[src/rtl/axi_portal_master.sv]
`default_nettype none
// ============================================================================
// Module      : axi_portal_master
// Description : Single-outstanding AXI initiator for portal register access.
//               Turns cmd/wd pipes into AR/AW/W bursts and returns R/B on rsp.
//               Optional watchdog: define AXI_MASTER_TIMEOUT_EN.
// Revision    : 1.0 - initial release
// ============================================================================
module axi_portal_master #(
    parameter int ADDR_WIDTH = 13,
    parameter int DATA_WIDTH = 32,
    parameter int ID_WIDTH   = 6,
    parameter int LEN_WIDTH  = 4,
    parameter int TIMEOUT    = 255
) (
    input  logic                  CLK,
    input  logic                  nRST,
    // command / write-data / response pipes
    input  logic                  cmd__ENA,
    output logic                  cmd__RDY,
    input  logic                  cmd_write,
    input  logic [ADDR_WIDTH-1:0] cmd_addr,
    input  logic [LEN_WIDTH-1:0]  cmd_len,
    input  logic                  wd__ENA,
    output logic                  wd__RDY,
    input  logic [DATA_WIDTH-1:0] wd_data,
    output logic                  rsp__ENA,
    input  logic                  rsp__RDY,
    output logic [DATA_WIDTH-1:0] rsp_data,
    output logic                  rsp_last,
    output logic                  rsp_err,
    // AXI read address
    output logic                  AR__ENA,
    input  logic                  AR__RDY,
    output logic [ADDR_WIDTH-1:0] AR_addr,
    output logic [ID_WIDTH-1:0]   AR_id,
    output logic [LEN_WIDTH-1:0]  AR_len,
    // AXI write address
    output logic                  AW__ENA,
    input  logic                  AW__RDY,
    output logic [ADDR_WIDTH-1:0] AW_addr,
    output logic [ID_WIDTH-1:0]   AW_id,
    output logic [LEN_WIDTH-1:0]  AW_len,
    // AXI write data
    output logic                  W__ENA,
    input  logic                  W__RDY,
    output logic [DATA_WIDTH-1:0] W_data,
    output logic [ID_WIDTH-1:0]   W_id,
    output logic                  W_last,
    // AXI read data
    input  logic                  R__ENA,
    output logic                  R__RDY,
    input  logic [DATA_WIDTH-1:0] R_data,
    input  logic [ID_WIDTH-1:0]   R_id,
    input  logic                  R_last,
    input  logic [1:0]            R_resp,
    // AXI write response
    input  logic                  B__ENA,
    output logic                  B__RDY,
    input  logic [ID_WIDTH-1:0]   B_id,
    input  logic [1:0]            B_resp
);

    typedef enum logic [2:0] {
        S_IDLE  = 3'd0,
        S_RADDR = 3'd1,
        S_RDATA = 3'd2,
        S_WADDR = 3'd3,
        S_WDATA = 3'd4,
        S_WRESP = 3'd5
    } state_t;

    state_t                state_q, state_d;
    logic [ADDR_WIDTH-1:0] addr_q, addr_d;
    logic [LEN_WIDTH-1:0]  len_q, len_d;
    logic [LEN_WIDTH-1:0]  beat_q, beat_d;
    logic [ID_WIDTH-1:0]   tag_q, tag_d;
    logic [ID_WIDTH-1:0]   id_cnt_q, id_cnt_d;
    logic                  cmd_rdy_q, cmd_rdy_d;
    logic                  last_beat;
    logic                  tmo_fire;

    assign last_beat = (beat_q == len_q);

    // Address channel payloads come only from registers: no cmd->AXI path.
    assign AR_addr  = addr_q;
    assign AR_id    = tag_q;
    assign AR_len   = len_q;
    assign AW_addr  = addr_q;
    assign AW_id    = tag_q;
    assign AW_len   = len_q;
    assign W_data   = wd_data;
    assign W_id     = tag_q;
    assign W_last   = last_beat;
    assign cmd__RDY = cmd_rdy_q;

`ifdef AXI_MASTER_TIMEOUT_EN
    localparam int TMO_W = $clog2(TIMEOUT + 1);

    logic [TMO_W-1:0] tmo_q, tmo_d;

    assign tmo_fire = (tmo_q == TMO_W'(TIMEOUT));

    // Restart the watchdog on any progress; saturate once it has fired.
    always_comb begin
        tmo_d = tmo_q;
        if ((state_q == S_IDLE) || (state_d != state_q) || (beat_d != beat_q)) begin
            tmo_d = '0;
        end else if (!tmo_fire) begin
            tmo_d = tmo_q + 1'b1;
        end
    end

    always_ff @(posedge CLK or negedge nRST) begin
        if (!nRST) begin
            tmo_q <= '0;
        end else begin
            tmo_q <= tmo_d;
        end
    end
`else
    assign tmo_fire = 1'b0;
`endif

    always_comb begin
        state_d  = state_q;
        addr_d   = addr_q;
        len_d    = len_q;
        beat_d   = beat_q;
        tag_d    = tag_q;
        id_cnt_d = id_cnt_q;
        AR__ENA  = 1'b0;
        AW__ENA  = 1'b0;
        W__ENA   = 1'b0;
        wd__RDY  = 1'b0;
        R__RDY   = 1'b0;
        B__RDY   = 1'b0;
        rsp__ENA = 1'b0;
        rsp_data = '0;
        rsp_last = 1'b0;
        rsp_err  = 1'b0;

        if (tmo_fire) begin
            rsp__ENA = 1'b1;
            rsp_last = 1'b1;
            rsp_err  = 1'b1;
            if (rsp__RDY) begin
                state_d = S_IDLE;
                beat_d  = '0;
            end
        end else begin
            case (state_q)
                S_IDLE: begin
                    if (cmd__ENA && cmd_rdy_q) begin
                        addr_d   = cmd_addr;
                        len_d    = cmd_len;
                        tag_d    = id_cnt_q;
                        id_cnt_d = id_cnt_q + 1'b1;
                        beat_d   = '0;
                        state_d  = cmd_write ? S_WADDR : S_RADDR;
                    end
                end
                S_RADDR: begin
                    AR__ENA = 1'b1;
                    if (AR__RDY) state_d = S_RDATA;
                end
                S_RDATA: begin
                    R__RDY   = rsp__RDY;
                    rsp__ENA = R__ENA;
                    rsp_data = R_data;
                    rsp_last = last_beat;
                    rsp_err  = (R_resp != 2'b00) || (R_id != tag_q) || (R_last != last_beat);
                    // Beat count, not R_last, decides the end of the burst.
                    if (R__ENA && rsp__RDY) begin
                        if (last_beat) begin
                            state_d = S_IDLE;
                            beat_d  = '0;
                        end else begin
                            beat_d  = beat_q + 1'b1;
                        end
                    end
                end
                S_WADDR: begin
                    AW__ENA = 1'b1;
                    if (AW__RDY) state_d = S_WDATA;
                end
                S_WDATA: begin
                    W__ENA  = wd__ENA;
                    wd__RDY = W__RDY;
                    if (wd__ENA && W__RDY) begin
                        if (last_beat) begin
                            state_d = S_WRESP;
                            beat_d  = '0;
                        end else begin
                            beat_d  = beat_q + 1'b1;
                        end
                    end
                end
                S_WRESP: begin
                    B__RDY   = rsp__RDY;
                    rsp__ENA = B__ENA;
                    rsp_last = 1'b1;
                    rsp_err  = (B_resp != 2'b00) || (B_id != tag_q);
                    if (B__ENA && rsp__RDY) state_d = S_IDLE;
                end
                default: begin
                    state_d = S_IDLE;
                    beat_d  = '0;
                end
            endcase
        end

        // Ready is registered, so it appears one cycle after reset release.
        cmd_rdy_d = (state_d == S_IDLE);
    end

    always_ff @(posedge CLK or negedge nRST) begin
        if (!nRST) begin
            state_q   <= S_IDLE;
            addr_q    <= '0;
            len_q     <= '0;
            beat_q    <= '0;
            tag_q     <= '0;
            id_cnt_q  <= '0;
            cmd_rdy_q <= 1'b0;
        end else begin
            state_q   <= state_d;
            addr_q    <= addr_d;
            len_q     <= len_d;
            beat_q    <= beat_d;
            tag_q     <= tag_d;
            id_cnt_q  <= id_cnt_d;
            cmd_rdy_q <= cmd_rdy_d;
        end
    end

endmodule
`default_nettype wire

[config.mk]
export PLATFORM = asap7
export DESIGN_NAME = axi_portal_master
export DESIGN_NICKNAME = d
export VERILOG_FILES = /design/src/rtl/axi_portal_master.sv
export SDC_FILE = /design/constraint.sdc
export NUM_CORES = 1
export LEC_CHECK = 0
export BUFFER_PORTS_ARGS = -buffer_cell BUFx2_ASAP7_75t_R
export CAP_MARGIN = 5
export CELL_PAD_IN_SITES_DETAIL_PLACEMENT = 1
export CELL_PAD_IN_SITES_GLOBAL_PLACEMENT = 1
export CORE_MARGIN = 3
export CORE_UTILIZATION = 32
export CORNER = WC
export DETAILED_ROUTE_END_ITERATION = 12
export PLACE_DENSITY = 0.95
export SYNTH_ARGS = -nofsm -noshare
export SYNTH_HDL_FRONTEND = slang
export SYNTH_SLANG_ARGS = --single-unit
[constraint.sdc]
# times in ps, capacitances in fF
create_clock -name CLK -period 820 [get_ports CLK]
set_input_delay 164 -clock CLK [delete_from_list [all_inputs] [get_ports CLK]]
set_output_delay 164 -clock CLK [all_outputs]
set_load 2 [all_outputs]
* Yosys cells after proc, flatten, opt, wreduce, memory -nomap -nowiden
Cells that the tools add are included.
** Cells by class
- Equality and inequality tests :: 12
- Multiplexer cells :: 25
- Bitwise gates (word level) :: 1
- Add/subtract/negate cells :: 2
- Reduce and logical (&&, ||, !) cells :: 14
** Operator list (number)
- two-way mux 32 bit :: 1
- two-way mux 3 bit :: 8
- case mux 3 bit (6 select lines) :: 1
- two-way mux 4 bit :: 4
- case mux 4 bit (4 select lines) :: 1
- != test 6 bit :: 2
- adder 6 x 1 -> 6 bit, second input constant :: 1
- == test 3 x 2 -> 1 bit, second input constant :: 2
- == test 3 bit, second input constant :: 2
- zero test 3 bit :: 2
- two-way mux 1 bit :: 6
- != test 2 bit, second input constant :: 3
- case mux 1 bit (2 select lines) :: 3
- adder 4 x 1 -> 4 bit, second input constant :: 1
- == test 4 bit :: 1
- logical AND 1 bit :: 4
- AND reduction 4 bit :: 1
- nonzero test 2 bit :: 2
- == test 3 x 1 -> 1 bit, second input constant :: 1
- logical OR 1 bit :: 3
- OR reduction 3 bit :: 1
- two-way mux 2 bit :: 1
- AND reduction 2 bit :: 1
- != test 1 bit :: 1
- NOT 1 bit :: 1
** Word-level totals
- Input bits :: 109
- Output and inout port bits :: 127
- Register bits :: 37
- Logic and storage cells :: 61

* Longest topological paths before layout
Gate-level depths: netlist of the first run.
- Depth in word-level cells :: 5
- Depth in mapped cells :: 8
- Gate-level depth less buffers :: 5

* Least setup slack after synthesis of the first run
No wires, ideal clock.
- Path type :: input -> output
- Start :: input port R_id[1]
- End :: output port rsp_err
- Data arrival time :: 401.4 ps
- Buffers on the path :: 0
- Stages :: 4
- Required time :: 656.0 ps
- Slack :: 254.6 ps
- Cells stage by stage :: XNOR2x2 > OR5x1 > OR5x1 > AO22x1
** On the way
- Word-level cells in the longest chain between the ends :: 4
** Ends and longest elaborated chain
- start: declaration :: line 54 : input logic [ID_WIDTH-1:0] R_id,
- != test 6 bit :: line 172 : rsp_err = (R_resp != 2'b00) || (R_id != tag_q) || (R_last != last_beat);
- logical OR 1 bit (2 in series) :: line 172
- case mux 1 bit (2 select lines) :: line 152 : case (state_q)
- end: declaration :: line 31 : output logic rsp_err,
Every way passes these cells.

* Worst setup path after layout of the first run
- Start :: register state_q[1]
- End :: output port rsp_err
** On the way
- Word-level cells in the longest chain between the ends :: 2
- Elaborated cells on any way between the ends :: 3
- Classes of those cells :: 2 x eq/ne; 1 x mux
** Ends and longest elaborated chain
- start: declaration :: line 73 : state_t state_q, state_d;
- start signal: assignment :: line 227 : state_q <= state_d;
- == test 3 bit or == test 3 x 2 -> 1 bit (tied branches) :: line 152
- case mux 1 bit (2 select lines) (*) :: line 152
Every way passes the cells marked *; elsewhere a longest branch is shown, timed or not.

==> flow_metrics.env, run 1 <==
export IMPL_status="finished, final reports clean"
export IMPL_root_buffer="BUFx4"
export IMPL_multi_input_area_um2=17.2
export IMPL_cts_setup_buffers=0
export IMPL_drive_gt1_share_pct=60.4
export IMPL_wl_per_cell_um=2.61
export IMPL_maxSlewHeadroom_pct=19.0
export IMPL_yosysSeqAreaShare_pct=36.4
export IMPL_min_path_cells=2
export IMPL_syn_inst=315
export IMPL_cts_tree="done"
export IMPL_numPortBuffers=171
export IMPL_fin_ws_ps=105
export IMPL_p_seq_share_pct=28.9
export IMPL_holdBufCountCts=0
export IMPL_drtPass1Iterations=2
export IMPL_die_area_um2=288
export IMPL_finalNetCount=565
export IMPL_clock_path_buffers=2
export IMPL_vdd_drop_max_mv=2.14
export IMPL_drc=0
export IMPL_die_x_um=17.0
export IMPL_final_cell_mix="BUFx2 (175), AND2x2 (57), DFFASRHQNx1 (37), TIEHIx1 (37), INVx1 (34)"
export IMPL_grt_pass1_wl_um=1940
export IMPL_cts_sinks=37
export IMPL_hold_start="id_cnt_q[5]$_DFFE_PN0P_"
export IMPL_fin_crit_ps=715
export IMPL_reg2reg_to="id_cnt_q[5]$_DFFE_PN0P_"
export IMPL_worstMarginPinSlew_ps=259
export IMPL_yosys_cell_types_count=30
export IMPL_startpoint_type="flop"
export IMPL_setup_viol=0
export IMPL_fillers=814
export IMPL_rsz0062_at_grt="false"
export IMPL_max_cap_violations=0
export IMPL_grt_max_degree=38
export IMPL_start_util_pct=33.5
export IMPL_fmax_mhz=1400
export IMPL_power_switching_uw=120
export IMPL_hold_violations=0
export IMPL_finalClockSkew_ps=5.71
export IMPL_p_clk_share_pct=8.8
export IMPL_cts_htree_levels=2
export IMPL_fin_crit_sh_pct=87.2
export IMPL_comb_power_share_pct=62.2
export IMPL_critPathMaxFanout=26
export IMPL_crit_type="reg -> out"
export IMPL_sw_frac_of_total_pct=41.5
export IMPL_yosys_register_bits=37
export IMPL_crit_arrival_ps=551
export IMPL_core_area_um2=115
export IMPL_p_int_uw=168
export IMPL_powerDensity_nw_per_um2=5760
export IMPL_dp_slack_ps=197
export IMPL_leakage_nw=533
export IMPL_ff_latch_area_um2=14.0
export IMPL_track_usage_pct=5.50
export IMPL_finalSetupTns_ps=0
export IMPL_die_y_um=17.0
export IMPL_drtAntennaViolNets=0
export IMPL_cp_end_kind="output port"
export IMPL_final_common_cell="BUFx2"
export IMPL_drtIter0Drc=75
export IMPL_yosysWarningCount=1
export IMPL_holdPathEnd="AR_id[5]$_DFFE_PN0P_"
export IMPL_rrSetupSlack_ps=285
export IMPL_rows=39
export IMPL_dpl_hpwl_um=1230
export IMPL_via_per_inst=5.90
export IMPL_antenna_cells=0
export IMPL_r2r_start="state_q[2]$_DFF_PN0_"
export IMPL_cp_required_ps=656
export IMPL_holdCritPathClass="reg -> reg"
export IMPL_post_cts_resized=0
export IMPL_syn_avg_cell_area_um2=0.122
export IMPL_pin_count=236
export IMPL_numCtsBuffers=5
export IMPL_grt_overflow=0
export IMPL_clkTransAtPathRegs_ps=37
export IMPL_routed_wl_um=1400
export IMPL_synthToLayoutAreaGrowth_pct=30.1
export IMPL_place_congestion=0.520
export IMPL_grt_pass1_vias=3094
export IMPL_vias=3154
export IMPL_r2r_cells=6
export IMPL_final_max_slew_violation_count=0
export IMPL_mappedNetlistArea_um2=38.5
export IMPL_clk_latency_ps=80
## how the worst max path moves through the flow
| stage | from | endpoint | slack (ps) | depth (start not counted) |
|---|---|---|---|---|
| floorplan | R_id[1] | rsp_err | 255 | 4 |
| global placement | R_id[1] | rsp_err | 197 | 6 |
| detailed placement | state_q[1]$_DFF_PN0_ | rsp__ENA | 197 | 5 |
| CTS | state_q[1]$_DFF_PN0_ | rsp__ENA | 103 | 5 |
| global route | state_q[1]$_DFF_PN0_ | rsp__ENA | 77 | 5 |
| finish | state_q[1]$_DFF_PN0_ | rsp_err | 105 | 5 |
## state kept, by name (all words and copies together), names as in the netlist
| name | flops |
|---|---|
| id_cnt_q | 6 |
| AR_addr | 13 |
| beat_q | 4 |
| state_q | 3 |
| AR_id | 6 |
| AR_len | 4 |
| cmd__RDY | 1 |
## worst max-delay path: stages, from the launching register on
cell and delay, ps:
DFFASRHQNx1 142, INVx1 49, AND3x1 87, BUFx2 96, AO22x1 55, BUFx2 35
## area by class of cell
cell class,count,share of cell area (%)
multi-input combinational,166,34.4
sequential,37,28.0
timing repair buffer,174,25.3
tap,78,4.54
tie,37,3.23
inverter,35,3.08
clock buffer,6,1.16
clock inverter,2,0.349
## logic make-up after synthesis
kind of cell | share of synthesized area, %
AOI/OAI and AO/OA | 12.7
xor gates and xnor gates | 8.74
other | 0.114
and+or+nand+nor | 23.3
DFF | 36.4
buffers and inverters | 18.8
## metrics by stage
step           util (%)  instances  power (mW)  hold slack (ps)  cell area (µm²)
2_1_floorplan         -        351       0.218              104             40.1
3_3_place_gp       43.0        527       0.264              105             49.4
3_5_place_dp       43.0        527       0.268              106             49.4
4_1_cts            43.6        535       0.294              100             50.1
5_1_grt            43.6        535       0.304              103             50.1
6_report           43.6        535       0.289             98.3             50.1
## power groups by stage
stage / Sequential, mW / Combinational, mW / Clock, mW
6_report: 0.0835 / 0.180 / 0.0255
3_3_place_gp: 0.0837 / 0.181 / 0
2_1_floorplan: 0.0806 / 0.137 / 0
3_5_place_dp: 0.0847 / 0.184 / 0
4_1_cts: 0.0837 / 0.184 / 0.0259
5_1_grt: 0.0854 / 0.191 / 0.0274
## metal layers
metal | up-vias | routed length (µm) | global-route usage, %
M5 | 14 | 99 | 2.19
M6 | 0 | 2 | 0.147
M7 | - | 0 | 0
M3 | 229 | 478 | 8.41
M4 | 114 | 356 | 6.71
M2 | 1625 | 460 | 10.3
M1 | 1172 | - | -
## synthesized netlist by cell type, drive strengths merged
library cell  number  area share [%]
XOR2               4             1.7
OA22               1            0.38
NOR2               1            0.23
AO21              24             5.5
INV               35             4.0
OAI21              3            0.91
OR3                6             1.4
DFFASRHQN         37              36
OR4                2            0.53
AOI211             1            0.45
TIEHI              1            0.11
XNOR2             17             7.1
AO22               5             1.7
BUF               76              15
OA211              1            0.30
NAND3              2            0.83
OR5                3            0.91
OR2                5             1.1
AO221              2            0.76
AND3               7             1.6
OA21               8             2.1
NAND2             11             2.5
NOR3               1            0.42
AND5               1            0.30
AOI21              2            0.61
AND4               2            0.53
AND2              57              13
No activity file was read; power rests on OpenSTA's default activity.
==> inputs of run 2 (changes only) <==
Settings changed: ABC_AREA set to 1, CORE_UTILIZATION 32 to 33.
==> run 2 against run 1 <==
Effect of this change: first-iteration DRC count fell by 13%; die area up 3.3%; critical endpoint is now rsp_data[12]; critical path depth unchanged.
==> flow_metrics.env, run 2 <==
export IMPL_status="finished, final reports clean"
export IMPL_grt_overflow=0
export IMPL_track_usage_pct=5.60
export IMPL_cts_tree="done"
export IMPL_worstMarginPinSlew_ps=252
export IMPL_clkTransAtPathRegs_ps=34
export IMPL_drtIter0Drc=65
export IMPL_yosys_register_bits=37
export IMPL_dpl_cell_area_um2=52.7
export IMPL_holdBufCountCts=0
export IMPL_critPathLaunch="state_q[1]$_DFF_PN0_"
export IMPL_dr_wl_m4_um=276
export IMPL_reg2reg_to="id_cnt_q[4]$_DFFE_PN0P_"
export IMPL_yosysWarningCount=1
export IMPL_synth_top_cells_by_count="BUFx2 (67), INVx1 (40), DFFASRHQNx1 (37), AND2x2 (36), NAND2x1 (25)"
export IMPL_rsz0062_at_grt="false"
export IMPL_whs_ps=105
export IMPL_synth_adder_area_share_pct=0
export IMPL_final_max_slew_violation_count=0
export IMPL_place_inst=562
export IMPL_grt_max_degree=38
export IMPL_startpoint_type="flop"
export IMPL_setup_viol=0
export IMPL_synth_main_ff_cell="DFFASRHQNx1"
export IMPL_p_total_uw=334
export IMPL_die_area_um2=298
export IMPL_syn_inst=346
export IMPL_core_area_um2=121
export IMPL_yosys_cell_types_count=35
export IMPL_max_cap_violations=0
export IMPL_drtPass1Iterations=2
export IMPL_cp_endpoint="rsp_data[12]"
export IMPL_m2_length_um=455
export IMPL_clk_latency_ps=81
export IMPL_vias=3196
export IMPL_top_layer="M6"
export IMPL_cp_required_ps=656
export IMPL_path_cells="INVx3 -> AND3x1 -> BUFx3 -> AND2x2 -> BUFx2"
export IMPL_yosysSeqAreaShare_pct=33.6
export IMPL_fin_ws_ps=116
export IMPL_yosysTopAreaCell="DFFASRHQNx1"
export IMPL_numCtsBuffers=5
export IMPL_fin_crit_ps=704
export IMPL_critPathMaxFanout=22
export IMPL_place_congestion=0.556
export IMPL_final_common_cell="BUFx2"
export IMPL_grt_pass1_wl_um=2050
export IMPL_vdd_drop_max_mv=2.42
export IMPL_die_x_um=17.3
export IMPL_fillers=843
export IMPL_via_per_inst=5.61
export IMPL_root_buffer="BUFx4"
export IMPL_cp_slowest_stage_delay_ps=139
export IMPL_synth_compound_area_share_pct=11.2
export IMPL_die_y_um=17.3
export IMPL_synth_xor_area_share_pct=8.09
export IMPL_utilization_pct=44.4
export IMPL_largest_register_ffs=13
export IMPL_clock_path_buffers=2
export IMPL_crit_type="reg -> out"
export IMPL_slowest_stage="DFFASRHQNx1"
export IMPL_r2r_start="state_q[1]$_DFF_PN0_"
export IMPL_drtAntennaViolNets=0
export IMPL_grt_pass1_vias=3197
export IMPL_crit_arrival_ps=540
export IMPL_synth_top_area_share_pct=33.6
export IMPL_ff_latch_area_um2=14.0
export IMPL_final_cell_mix="BUFx2 (171), INVx1 (40), DFFASRHQNx1 (37), TIEHIx1 (37), AND2x2 (36)"
export IMPL_numPortBuffers=171
export IMPL_drive_gt1_share_pct=54.3
export IMPL_fmax_mhz=1420
export IMPL_async_reset_ff_share_pct=100
export IMPL_yosysMostFrequentCell="BUFx2"
export IMPL_rows=40
export IMPL_maxSlewHeadroom_pct=21.2
export IMPL_synth_area_top_cells="DFFASRHQNx1 (34%), BUFx2 (12%), AND2x2 (7.5%), NAND2x1 (5.2%), AO21x1 (5.0%)"
export IMPL_syn_avg_cell_area_um2=0.121
export IMPL_yosys_area_share_simple_pct=28.3
export IMPL_leakage_nw=600
export IMPL_wl_per_cell_um=2.51
export IMPL_cts_setup_buffers=0
export IMPL_pin_count=236
export IMPL_holdCritPathClass="reg -> reg"
export IMPL_rrSetupSlack_ps=280
export IMPL_start_util_pct=34.6
export IMPL_routed_wl_m3_um=511
export IMPL_fin_crit_sh_pct=85.9
export IMPL_cts_htree_levels=2
export IMPL_mappedNetlistArea_um2=41.8
export IMPL_design_area_um2=53.6
export IMPL_finalNetCount=598
export IMPL_finalClockSkew_ps=5.04
export IMPL_synth_comb_area_leader="simple AND/OR/NAND/NOR gates"
export IMPL_cp_end_kind="output port"
export IMPL_drc=0
export IMPL_finalSetupTns_ps=0
export IMPL_powerDensity_nw_per_um2=6230
export IMPL_synthToLayoutAreaGrowth_pct=28.2
export IMPL_antenna_cells=0
export IMPL_r2r_cells=6
export IMPL_dp_slack_ps=202
export IMPL_hold_violations=0
export IMPL_routed_wl_um=1430
export IMPL_post_cts_resized=0
export IMPL_dpl_hpwl_um=1290
export IMPL_multi_input_area_um2=19.9
export IMPL_cts_sinks=37
export IMPL_final_cells=570
[run 2: cell count changes after synthesis, moves of 5 or more]
cell | before | now
AND2x2 | 57 | 36
AND3x1 | 7 | 23
NAND2x1 | 11 | 25
NOR2x1 | 1 | 13
OAI21x1 | 3 | 12
XNOR2x2 | 17 | 9
XOR2x2 | 4 | 11
INVx1 | 34 | 40
NAND2x2 | 0 | 6
OR3x1 | 6 | 1
[run 2: area by class of cell]
cell class                 count  area share, %
tie                           37           3.02
inverter                      48           4.30
timing repair buffer         172           23.4
multi-input combinational    188           37.1
clock buffer                   6           1.28
clock inverter                 2          0.299
sequential                    37           26.2
tap                           80           4.35
[run 2: report_power, final]
| group | total [mW] | switching (mW) | internal, mW |
|---|---|---|---|
| registers | 0.0810 | 0.0150 | 0.0659 |
| logic | 0.226 | 0.124 | 0.102 |
| clock network | 0.0271 | 0.0143 | 0.0127 |
[run 2: how the worst min path moves through the flow]
stage,end,start,slack (ps),cells after the start
2_1_floorplan,AR_id[4]$_DFFE_PN0P_,id_cnt_q[4]$_DFFE_PN0P_,108,2
3_3_place_gp,AR_addr[4]$_DFFE_PN0P_,AR_addr[4]$_DFFE_PN0P_,106,2
3_5_place_dp,AR_addr[0]$_DFFE_PN0P_,AR_addr[0]$_DFFE_PN0P_,107,2
4_1_cts,AR_addr[0]$_DFFE_PN0P_,AR_addr[0]$_DFFE_PN0P_,107,2
5_1_grt,AR_addr[7]$_DFFE_PN0P_,AR_addr[7]$_DFFE_PN0P_,110,2
6_report,AR_addr[0]$_DFFE_PN0P_,AR_addr[0]$_DFFE_PN0P_,105,2
[run 2: cells by family (layout without fill, tap and decap cells)]
kind of cell,count (synthesis),after routing
AO/OA/AOI/OAI,46,46
flip-flops,37,37
AND/OR/NAND/NOR,121,121
other,1,37
XOR/XNOR,21,21
buffers and inverters,120,228
[run 2: metal layers]
layer / GRT usage [%] / vias to the layer above
M1: - / 1245
M2: 9.79 / 1570
M3: 8.66 / 230
M4: 5.53 / 139
M5: 4.29 / 12
M6: 0.119 / 0
M7: 0 / -
[run 2: critical path, delay by kind of cell (launching register included)]
kind	cells	cell delay (ps)
and+or+nand+nor	2	172
buffers and inverters	3	146
DFF	1	139
==> inputs of run 3 (changes only) <==
Settings changed: CTS_BUF_LIST set to BUFx16f_ASAP7_75t_R.
==> run 3 against run 2 <==
Effect of this change: register-to-register slack hardly changed; sequential share of layout area is 0.47 points lower; global-route usage hardly changed; die area stayed put; clock power is 91% higher; utilization is 0.81 points higher; worst setup slack better by 31 ps; critical path depth stayed put.
==> flow_metrics.env, run 3 (same netlist as run 2, synthesis figures left out) <==
export IMPL_final_common_cell="BUFx2"
export IMPL_track_usage_pct=5.63
export IMPL_maxSlewHeadroom_pct=22.7
export IMPL_p_seq_share_pct=22.7
export IMPL_drive_gt1_share_pct=54.3
export IMPL_grt_overflow=0
export IMPL_routed_wl_um=1430
export IMPL_cp_end_kind="output port"
export IMPL_startpoint_type="flop"
export IMPL_min_path_cells=2
export IMPL_fmax_mhz=1480
export IMPL_sw_frac_of_total_pct=43.6
export IMPL_r2r_start="state_q[1]$_DFF_PN0_"
export IMPL_via_per_inst=5.59
export IMPL_vias=3185
export IMPL_place_inst=562
export IMPL_start_util_pct=34.6
export IMPL_hold_start="AR_addr[0]$_DFFE_PN0P_"
export IMPL_clk_latency_ps=56
export IMPL_root_buffer="BUFx16f"
export IMPL_final_cells=570
export IMPL_hold_violations=0
export IMPL_numCtsBuffers=5
export IMPL_clkTransAtPathRegs_ps=15
export IMPL_cts_sinks=37
export IMPL_drtIter0Drc=76
export IMPL_holdPathEnd="AR_addr[0]$_DFFE_PN0P_"
export IMPL_place_congestion=0.556
export IMPL_cp_required_ps=656
export IMPL_finalClockSkew_ps=3.13
export IMPL_crit_type="reg -> out"
export IMPL_leakage_nw=624
export IMPL_drtAntennaViolNets=0
export IMPL_cts_tree="done"
export IMPL_setup_viol=0
export IMPL_cp_slowest_stage_delay_ps=133
export IMPL_status="finished, final reports clean"
export IMPL_numPortBuffers=171
export IMPL_finalSetupTns_ps=0
export IMPL_p_int_uw=202
export IMPL_grt_max_degree=38
export IMPL_crit_arrival_ps=510
export IMPL_drc=0
export IMPL_dp_slack_ps=202
export IMPL_holdBufCountCts=0
export IMPL_rows=40
export IMPL_critPathMaxFanout=22
export IMPL_slowest_stage="DFFASRHQNx1"
export IMPL_powerDensity_nw_per_um2=6590
export IMPL_post_cts_resized=0
export IMPL_fillers=844
export IMPL_p_clk_share_pct=14.4
export IMPL_fin_crit_ps=674
export IMPL_drtPass1Iterations=2
export IMPL_fin_crit_sh_pct=82.1
export IMPL_pin_count=236
export IMPL_cts_setup_buffers=0
export IMPL_synthToLayoutAreaGrowth_pct=30.5
export IMPL_cts_htree_levels=2
export IMPL_antenna_cells=0
export IMPL_largest_register_ffs=13
export IMPL_worstMarginPinSlew_ps=247
export IMPL_r2r_cells=6
export IMPL_final_max_slew_violation_count=0
export IMPL_max_cap_violations=0
export IMPL_die_y_um=17.3
export IMPL_fin_ws_ps=146
export IMPL_core_area_um2=121
export IMPL_wl_per_cell_um=2.51
export IMPL_rsz0062_at_grt="false"
export IMPL_dpl_hpwl_um=1290
export IMPL_die_area_um2=298
export IMPL_die_x_um=17.3
export IMPL_finalNetCount=598
export IMPL_power_switching_uw=157
export IMPL_path_cells="INVx3 -> AND3x1 -> BUFx3 -> AND2x2 -> BUFx2"
export IMPL_grt_pass1_wl_um=2060
export IMPL_reg2reg_to="id_cnt_q[4]$_DFFE_PN0P_"
export IMPL_clock_path_buffers=2
export IMPL_holdCritPathClass="reg -> reg"
export IMPL_final_cell_mix="BUFx2 (171), INVx1 (40), DFFASRHQNx1 (37), TIEHIx1 (37), AND2x2 (36)"
export IMPL_vdd_drop_max_mv=2.57
export IMPL_comb_power_share_pct=62.9
export IMPL_rrSetupSlack_ps=280
export IMPL_grt_pass1_vias=3195
run 3: cell count changes in the layout (fill, tap and decap cells not counted), sizes merged:
cell  previous run  this run
INV             50        51
BUF            178       177
run 3: area by class of cell:
class | count | area [µm²] | area share, %
Timing Repair Buffer | 172 | 12.6 | 23.0
Sequential cell | 37 | 14.0 | 25.7
Tie cell | 37 | 1.62 | 2.97
Multi-Input combinational cell | 188 | 19.9 | 36.5
Tap cell | 80 | 2.33 | 4.28
Clock inverter | 3 | 0.219 | 0.401
Clock buffer | 5 | 1.60 | 2.94
Inverter | 48 | 2.30 | 4.22
run 3: how the worst max path moves through the flow:
stage | startpoint | to | slack, ps | cells after the start
3_3_place_gp | state_q[1]$_DFF_PN0_ | rsp_data[4] | 217 | 5
6_report | state_q[1]$_DFF_PN0_ | rsp_data[12] | 146 | 5
3_5_place_dp | state_q[1]$_DFF_PN0_ | rsp_data[12] | 202 | 5
4_1_cts | state_q[1]$_DFF_PN0_ | rsp_data[12] | 141 | 5
5_1_grt | state_q[1]$_DFF_PN0_ | rsp_data[12] | 116 | 5
2_1_floorplan | state_q[1]$_DFF_PN0_ | rsp_data[0] | 338 | 5
run 3: metrics by stage:
step                      hold WS [ps]  total power, mW  instance area (µm²)  utilization [%]
after floorplan                    108            0.262                 43.4                -
after global placement             106            0.308                 52.7             43.7
after detailed placement           107            0.313                 52.7             43.7
after CTS                          107            0.366                 54.5             45.2
after global routing               110            0.378                 54.5             45.2
final                              106            0.359                 54.5             45.2
run 3: critical path: cells and delay by family (launching register included):
kind,cells,cell delay (ps)
flip-flops,1,133
buffers and inverters,3,146
AND/OR/NAND/NOR,2,172
run 3: per-layer routing:
layer,share of wire [%],wire [µm],up-vias,track usage [%]
M2,32,456,1565,9.85
M7,0,0,-,0
M4,19,275,140,5.53
M1,-,-,1245,-
M3,36,516,223,8.75
M5,13,183,12,4.29
M6,0.070,1,0,0.119
run 3: power groups by stage:
stage,clock [mW],sequential [mW],combinational (mW)
CTS,0.0524,0.0819,0.232
finish,0.0517,0.0816,0.226
floorplan,0,0.0804,0.182
global route,0.0538,0.0832,0.241
detailed placement,0,0.0825,0.231
global placement,0,0.0819,0.226
